## src/rtl/clk_gen_param.sv

```systemverilog
// clk_gen_param: master-counter clock divider with a runtime divide offset applied on counter wrap.
// Optional per-output rising-edge strobes are built when CLK_GEN_STROBE_EN is defined.
module clk_gen_param #(
  parameter int unsigned NUM_OUT = 3
) (
  input  logic               clk8f,
  input  logic               reset,
  input  logic               enable,
  input  logic               cfg_req,
  input  logic [1:0]         cfg_off,
  output logic [NUM_OUT-1:0] clk_out,
  output logic [1:0]         off_cur,
  output logic               cfg_busy,
  output logic               cfg_ack,
  output logic               locked
`ifdef CLK_GEN_STROBE_EN
  ,
  output logic [NUM_OUT-1:0] strb
`endif
);

  localparam int unsigned CNT_W = NUM_OUT + 3;

  localparam logic [0:0] StIdle = 1'b0;
  localparam logic [0:0] StPend = 1'b1;

  localparam logic [CNT_W-1:0] CntOne = CNT_W'(1);

  if (NUM_OUT == 0 || NUM_OUT > 8) begin : gen_num_out_check
    $error("clk_gen_param: NUM_OUT must be in 1..8");
  end

  logic [CNT_W-1:0]   cnt_q, cnt_d;
  logic [0:0]         state_q, state_d;
  logic [1:0]         pend_q, pend_d;
  logic [1:0]         off_q, off_d;
  logic [NUM_OUT-1:0] clk_q, clk_d, clk_nxt;
  logic               ack_q, ack_d;
  logic               locked_q, locked_d;
  logic               wrap, apply;

  assign wrap    = enable && (cnt_q == {CNT_W{1'b1}});
  assign apply   = wrap && (state_q == StPend);
  assign cnt_d   = enable ? cnt_q + CntOne : cnt_q;
  // Outputs follow the next counter value so they are registered yet phase-aligned with cnt.
  assign clk_nxt = NUM_OUT'(cnt_d >> off_q);

  always_comb begin
    state_d  = state_q;
    pend_d   = pend_q;
    off_d    = off_q;
    locked_d = locked_q;
    ack_d    = 1'b0;
    clk_d    = clk_q;

    unique case (state_q)
      StIdle: begin
        if (cfg_req) begin
          pend_d   = cfg_off;
          state_d  = StPend;
          locked_d = 1'b0;
        end else if (wrap) begin
          locked_d = 1'b1;
        end
      end
      StPend: begin
        if (apply) begin
          off_d    = pend_q;
          ack_d    = 1'b1;
          locked_d = 1'b1;
          state_d  = StIdle;
        end
      end
      default: state_d = StIdle;
    endcase

    // New offset starts from counter value 0 with all outputs low, so no runt pulses.
    if (apply) begin
      clk_d = '0;
    end else if (enable) begin
      clk_d = clk_nxt;
    end
  end

  always_ff @(posedge clk8f or negedge reset) begin
    if (!reset) begin
      cnt_q    <= '0;
      state_q  <= StIdle;
      pend_q   <= 2'd0;
      off_q    <= 2'd0;
      clk_q    <= '0;
      ack_q    <= 1'b0;
      locked_q <= 1'b0;
    end else begin
      cnt_q    <= cnt_d;
      state_q  <= state_d;
      pend_q   <= pend_d;
      off_q    <= off_d;
      clk_q    <= clk_d;
      ack_q    <= ack_d;
      locked_q <= locked_d;
    end
  end

  assign clk_out  = clk_q;
  assign off_cur  = off_q;
  assign cfg_busy = (state_q == StPend);
  assign cfg_ack  = ack_q;
  assign locked   = locked_q;

`ifdef CLK_GEN_STROBE_EN
  logic [NUM_OUT-1:0] strb_q, strb_d;

  assign strb_d = (enable && !apply) ? (clk_nxt & ~clk_q) : '0;

  always_ff @(posedge clk8f or negedge reset) begin
    if (!reset) begin
      strb_q <= '0;
    end else begin
      strb_q <= strb_d;
    end
  end

  assign strb = strb_q;
`endif

endmodule

```

## config.mk

```make
export PLATFORM = ihp-sg13g2
export DESIGN_NAME = clk_gen_param
export DESIGN_NICKNAME = d
export VERILOG_FILES = /design/src/rtl/clk_gen_param.sv
export SDC_FILE = /design/constraint.sdc
export NUM_CORES = 1
export LEC_CHECK = 0
export BUFFER_PORTS_ARGS = -buffer_cell sg13g2_buf_4
export CORE_AREA = 20 20 83 86
export CTS_BUF_LIST = sg13g2_buf_16
export CTS_CLUSTER_SIZE = 7
export DETAILED_ROUTE_END_ITERATION = 7
export DIE_AREA = 0 0 103 106
export PLACE_DENSITY = 0.54
export SLEW_MARGIN = 20
export SYNTH_ARGS = -nofsm -noshare
export SYNTH_HDL_FRONTEND = slang
export SYNTH_SLANG_ARGS = --single-unit
```

## constraint.sdc

```tcl
create_clock -name clk8f -period 1.3 [get_ports clk8f]
set_input_delay 0.13 -clock clk8f [delete_from_list [all_inputs] [get_ports clk8f]]
set_output_delay 0.13 -clock clk8f [all_outputs]
set_load 0.02 [all_outputs]
```

* Yosys cells after proc, flatten, opt, wreduce, memory -nomap -nowiden
Cells that the tools add are included.
** Storage, ports and cells
- Output and inout bits :: 8
- Bits in latches :: 0
- Memory bits (read-only) :: 0
- Memories kept :: 0
- Bits in writable memories :: 0
- Bits in registers :: 16
- Bits of input ports :: 6
** Cells by class
- Shift-type cells :: 1
- Div/mod/pow operators :: 0
- $lt $le $gt $ge :: 0
- Bitwise operators :: 1
- $mul :: 0
- Reductions and logical operators :: 6
- $add $sub $neg :: 1
- Muxes and demuxes :: 12
- Equal/unequal tests :: 3
** Operators with widths (count)
- two-way mux 1 bit :: 7
- adder 6 x 1 -> 6 bit (second input constant) :: 1
- equality test 6 bit (second input constant) :: 1
- two-way mux 3 bit :: 2
- two-way mux 6 bit :: 1
- AND reduction 2 bit :: 3
- >> shifter 6 x 2 -> 3 bit :: 1
- one-hot mux 1 bit (2 select lines) :: 2
- != test 3 bit (second input constant) :: 1
- logical AND 1 bit :: 2
- != test 2 x 1 -> 1 bit (second input constant) :: 1
- nonzero test 2 bit :: 1
- inverter 1 bit :: 1

* Logic depth before layout (Yosys ltp)
Gate-level depths: netlist (run 1).
- Word-level depth :: 5
- Mapped depth :: 5

* Worst setup path before layout (run 1)
OpenSTA, ideal clock, no wires.
- Kind :: flip-flop to flip-flop
- From :: register cnt_q[0]
- To :: register off_q[1] (netlist: off_cur[1])
- Library setup time :: 0.120 ns
- Stages on the path, launching flop included :: 5
- Path slack :: 0.188 ns
- Arrival time :: 0.992 ns
- Data required time :: 1.180 ns
- Cell sequence :: dfrbpq_1 -> nand4_1 -> nor2_2 -> nand3_1 -> mux2_1
** On the way
- Word-level cells in the longest chain between the ends :: 4
** RTL lines
- start: declaration :: RTL line 33 : logic [CNT_W-1:0] cnt_q, cnt_d;
- start signal: assignment :: RTL line 95 : cnt_q <= cnt_d;
- equality test 6 bit :: RTL line 42 : assign wrap = enable && (cnt_q == {CNT_W{1'b1}});
- logical AND 1 bit :: RTL line 42
- logical AND 1 bit :: RTL line 43 : assign apply = wrap && (state_q == StPend);
- AND reduction 2 bit (no source line)
- end signal: assignment :: RTL line 90 : off_q <= 2'd0;
- end signal: assignment :: RTL line 98 : off_q <= off_d;
- end: declaration :: RTL line 36 : logic [1:0] off_q, off_d;
No other way between the ends.
A chain may end at the register's enable or synchronous reset.

* Worst setup path in the final report (run 1)
- From :: register cnt_q[0]
- To :: register off_q[0] (netlist: off_cur[0])
The elaborated chain is that of the path after synthesis.

==> run_results.csv, run 1 <==
group,metric,value,unit
clocking,cts_hold_buf,0,
critical_path,reg2reg_slack,80,ps
drt,drt_iter0_drc,49,
critical_path,endpoint_kind,"flop",
sta,hold_slack,155,ps
critical_path,worstPathRequired,1310,ps
sta,fmax,822,MHz
floorplanning,pin_count,14,
final_layout,stdcell_count,99,
sta,drv_slew,0,
placement,placed_cells,94,
final_layout,seqCellArea,784,um^2
placement,place_congestion,0.501,
drt,metal2_length,1220,um
clocking,htreeDepth,2,
drt,routedWlPerCell,22.6,um
global_route,antenna_found_initial,0,
drt,drcViolationCount,0,
sta,max_slew.worst_pin.slew,272,ps
critical_path,crit_arrival,1230,ps
sta,finalCritPeriodShare,93.6,%
sta,rsz0062_at_grt,"no",
yosys,synth-seq-cells,16,
floorplanning,tap_cells,0,
floorplanning,coreArea,0.00377,mm^2
floorplanning,die_area,0.0109,mm^2
global_route,grt.total_usage,3.24,%
clocking,cts_max_path_buffers,2,
sta,drv_fanout,0,
placement,port_buffers,13,
final_layout,fill_cells,212,
final_layout,finish.net_count,107,
drt,ant_nets,0,
floorplanning,num_rows,16,
outcome,outcome,"completed",
sta,setup_viol,0,
pwr,leakagePower,137,nW
drt,wl_metal3,977,um
drt,vias_per_cell,5.84,
sta,period_needed,1220,ps
clocking,clock-sinks,16,
flow_run,maxCapViolCount,0,
drt,dr_wl_metal4,38,um
sta,relSlewSlack,89.1,%
placement,preCtsSetupSlack,85.1,ps
clocking,cts_setup_buffers,0,
drt,vias,578,
final_layout,drive_gt1_share,19.2,%
global_route,grt_pass1_wl,3620,um
clocking,cts_resized,0,
final_layout,syn_to_final_growth,32.3,%
drt,drt-total-wl,2240,um
final_layout,antenna-diode-count,0,
clocking,path_clk_slew,20,ps
global_route,grt_max_degree,9,
pwr,powerDensity,1110,mW/mm^2
pwr,vdd_drop_max,4.51,mV
yosys,synth.distinct_cells,17,
yosys,syn_area_per_cell,17.9,um^2
sta,final_hold_viol_count,0,
yosys,ys_seq_area_share,56.9,%
critical_path,crit_type,"flop to flop",
clocking,cts_made_buffers,5,
yosys,synth_nets,83,
yosys,ys_warn_count,1,
critical_path,crit_fanout,6,
worst_hold_path,hold_path.class,"input pin to flop",
clocking,clock_latency,130,ps
clocking,cts_tree,"done",
pwr,p_total,2.01,mW
floorplanning,floorplan.initialDensity,36.5,%
sta,worst_slack,83.7,ps
floorplanning,dieHeight,106,um
global_route,grt_pass1_vias,588,
drt,top_layer,"Metal4",
global_route,gr-total-overflow,0,
clocking,cts_root_buffer,"buf_16",
sta,finClkSkew,0.806,ps
placement,hpwl,1780,um
yosys,synthCells,77,
drt,firstDrtPassIters,4,
final_layout,multi_input_area,550,um^2
floorplanning,die_w,103,um
yosys,synth_area,0.00138,mm^2
sta,fin_setup_tns,0,ps
critical_path,start_kind,"flop",
## flip-flops by register name (all words and copies together) (netlist names)
register / flops
cnt_q: 6
clk_out: 3
off_cur: 2
pend_q: 2
cfg_ack: 1
cfg_busy: 1
locked: 1
## metrics by stage
step	instance area (um^2)	utilization, %
floorplan	1380	-
global route	1820	48.3
detailed placement	1590	42.3
CTS	1820	48.3
finish	1820	48.3
global placement	1590	42.3
## area by class of cell
cell class	count	share of cell area [%]
Multi-Input combinational cell	53	30.2
Sequential cell	16	43.0
Timing Repair Buffer	17	12.0
Inverter	8	2.39
Clock buffer	5	12.5
## power breakdown
part | total (mW) | switching, mW | internal [mW]
Sequential | 0.974 | 0.0984 | 0.876
Combinational | 0.316 | 0.153 | 0.163
Clock | 0.725 | 0.167 | 0.558
## cells in the mapped netlist
| cell | number | area, um^2 |
|---|---|---|
| dfrbpq_1 | 16 | 784 |
| nand4_1 | 3 | 32.7 |
| xor2_1 | 3 | 43.5 |
| nor2_2 | 1 | 10.9 |
| or2_1 | 2 | 18.1 |
| nor2b_1 | 1 | 9.07 |
| inv_1 | 8 | 43.5 |
| xnor2_1 | 4 | 58.1 |
| nand2_1 | 6 | 43.5 |
| nand2b_1 | 2 | 18.1 |
| nand3_1 | 2 | 18.1 |
| nor2_1 | 7 | 50.8 |
| o21ai_1 | 5 | 45.4 |
| mux2_1 | 4 | 72.6 |
| a22oi_1 | 3 | 32.5 |
| a21oi_1 | 9 | 81.6 |
| a221oi_1 | 1 | 14.5 |
## cells in the final DEF, fill, tap and decap left out, drive strengths merged
master,instances
buf,22
dfrbpq,16
a21oi,9
inv,8
nor2,8
nand2,6
o21ai,5
xnor2,4
mux2,4
nand4,3
xor2,3
a22oi,3
nand3,2
nand2b,2
or2,2
nor2b,1
a221oi,1
## cell families after synthesis
family | count (synthesis) | synth area share (%)
mux | 4 | 5.27
compound gates | 18 | 12.6
buf+inv | 8 | 3.16
flops | 16 | 56.9
simple gates | 24 | 14.6
xor+xnor | 7 | 7.38
## layer usage
layer	global-route usage, %	vias to the layer above
Metal5	0	-
Metal4	0	0
Metal3	4.64	11
Metal2	8.97	246
Metal1	-	321
## final timing paths
kind	start	end	cells past startpoint
worst max register to register	cnt_q[0]	off_cur[0]	4
max in group asynchronous	reset	clk_out[1]	2
worst min register to register	locked	locked	2
worst max-delay path	cnt_q[0]	off_cur[0]	4
worst min-delay path	cfg_req	locked	2
min in group asynchronous	reset	pend_q[1]	1
## critical path, stage by stage (launching register included)
cell	delay [ps]
dfrbpq_1	230
nand4_1	290
nor2_2	160
nand3_1	230
mux2_1	180
Note: power is estimated with default switching activity, not from simulation.
==> run 2: changes to the inputs <==
CORE_AREA = 18 18 81 84   (was 20 20 83 86)
DIE_AREA = 0 0 99 102   (was 0 0 103 106)
==> run 2 against run 1 <==
Effect of this change:
- total power increased by 0.20%
- clock power about the same
- largest power group unchanged
- critical path type unchanged
- first-iteration DRC count decreased by 59%
- clock skew about the same
- largest cell class unchanged
- global-route usage increased by 0.61 points
==> run_results.csv, run 2 (synthesized netlist as in run 1, its figures left out) <==
group,metric,value,unit
global_route,antenna_found_initial,0,
clocking,cts_resized,0,
critical_path,worstPathRequired,1310,ps
drt,routedWlPerCell,22.7,um
drt,drt_iter0_drc,20,
clocking,htreeDepth,2,
placement,place_congestion,0.465,
critical_path,crit_fanout,6,
pwr,p_total,2.02,mW
global_route,grt.total_usage,3.85,%
floorplanning,die_area,0.0101,mm^2
sta,setup_viol,0,
floorplanning,die_w,99,um
sta,finalCritPeriodShare,84.2,%
placement,port_buffers,13,
floorplanning,num_rows,17,
sta,fin_setup_tns,0,ps
pwr,powerDensity,1110,mW/mm^2
worst_hold_path,hold_path.class,"input pin to flop",
final_layout,largest_reg_flops,6,
clocking,cts_setup_buffers,0,
clocking,path_clk_slew,20,ps
drt,vias_per_cell,6.05,
final_layout,regMostFlops,"cnt_q",
drt,firstDrtPassIters,3,
global_route,gr-total-overflow,0,
final_layout,antenna-diode-count,0,
floorplanning,coreArea,0.00401,mm^2
final_layout,fill_cells,230,
sta,finClkSkew,1.04,ps
clocking,cts_max_path_buffers,2,
clocking,cts_tree,"done",
sta,worst_slack,205,ps
global_route,grt_pass1_vias,645,
drt,ant_nets,0,
pwr,vdd_drop_max,6.69,mV
sta,rsz0062_at_grt,"no",
floorplanning,dieHeight,102,um
floorplanning,tap_cells,0,
clocking,clock_latency,130,ps
critical_path,start_kind,"flop",
flow_run,maxCapViolCount,0,
final_layout,layout_common_cells,"dfrbpq_1, buf_4, a21oi_1",
critical_path,endpoint_kind,"flop",
floorplanning,pin_count,14,
sta,drv_slew,0,
placement,hpwl,1730,um
sta,relSlewSlack,91.0,%
clocking,cts_made_buffers,5,
global_route,grt_pass1_wl,3940,um
outcome,outcome,"completed",
drt,vias,599,
critical_path,crit_type,"flop to flop",
sta,final_hold_viol_count,0,
drt,drcViolationCount,0,
global_route,grt_max_degree,9,
pwr,leakagePower,152,nW
final_layout,final_common_cell,"dfrbpq_1",
clocking,cts_hold_buf,0,
final_layout,finish.net_count,107,
sta,drv_fanout,0,
drt,drt-total-wl,2250,um
placement,preCtsSetupSlack,205,ps
sta,fmax,913,MHz
critical_path,crit_arrival,1110,ps
clocking,cts_root_buffer,"buf_16",
final_layout,syn_to_final_growth,32.3,%
clocking,clock-sinks,16,
sta,period_needed,1090,ps
sta,max_slew.worst_pin.slew,225,ps
floorplanning,floorplan.initialDensity,34.3,%
final_layout,drive_gt1_share,19.2,%
## run 2: cell counts in the layout (fill, tap and decap cells not counted)
No cell type changed its count.
## run 2: worst paths after layout
check	startpoint	end	slack (ps)	depth (start not counted)
setup / recovery	cnt_q[0]	off_cur[0]	210	4
hold / removal	cfg_req	locked	160	2
setup reg to reg	cnt_q[0]	off_cur[0]	210	4
hold reg to reg	locked	locked	290	2
max in group asynchronous	reset	cfg_ack	830	2
min in group asynchronous	reset	pend_q[0]	180	1
## run 2: through the flow
step	utilization, %	hold slack [ps]	cells	cell area [um^2]
floorplan	-	206	77	1380
global placement	39.8	295	94	1590
detailed placement	39.8	296	94	1590
CTS	45.4	152	99	1820
global route	45.4	155	99	1820
finish	45.4	158	99	1820
## run 2: layout make-up
cell class	instances	area, um^2	area share (%)
Sequential cell	16	784	43.0
Clock buffer	5	227	12.5
Inverter	8	43.5	2.39
Multi-Input combinational cell	53	550	30.2
Timing Repair Buffer	17	218	12.0
## run 2: power breakdown
group | internal [mW] | switching [mW]
clock | 0.558 | 0.166
combinational | 0.163 | 0.158
sequential | 0.875 | 0.0987
total | 1.60 | 0.422
## run 2: worst max-delay path: stages (launching register included)
cell and delay, ps:
dfrbpq_1 240, nand4_1 210, nor2_2 140, nand3_1 210
mux2_1 180
## run 2: metal layers
metal   global-route usage (%)  routed length [um]
Metal5                       0                   0
Metal2                    9.54                1220
Metal3                    6.17                1020
Metal4                       0                   5
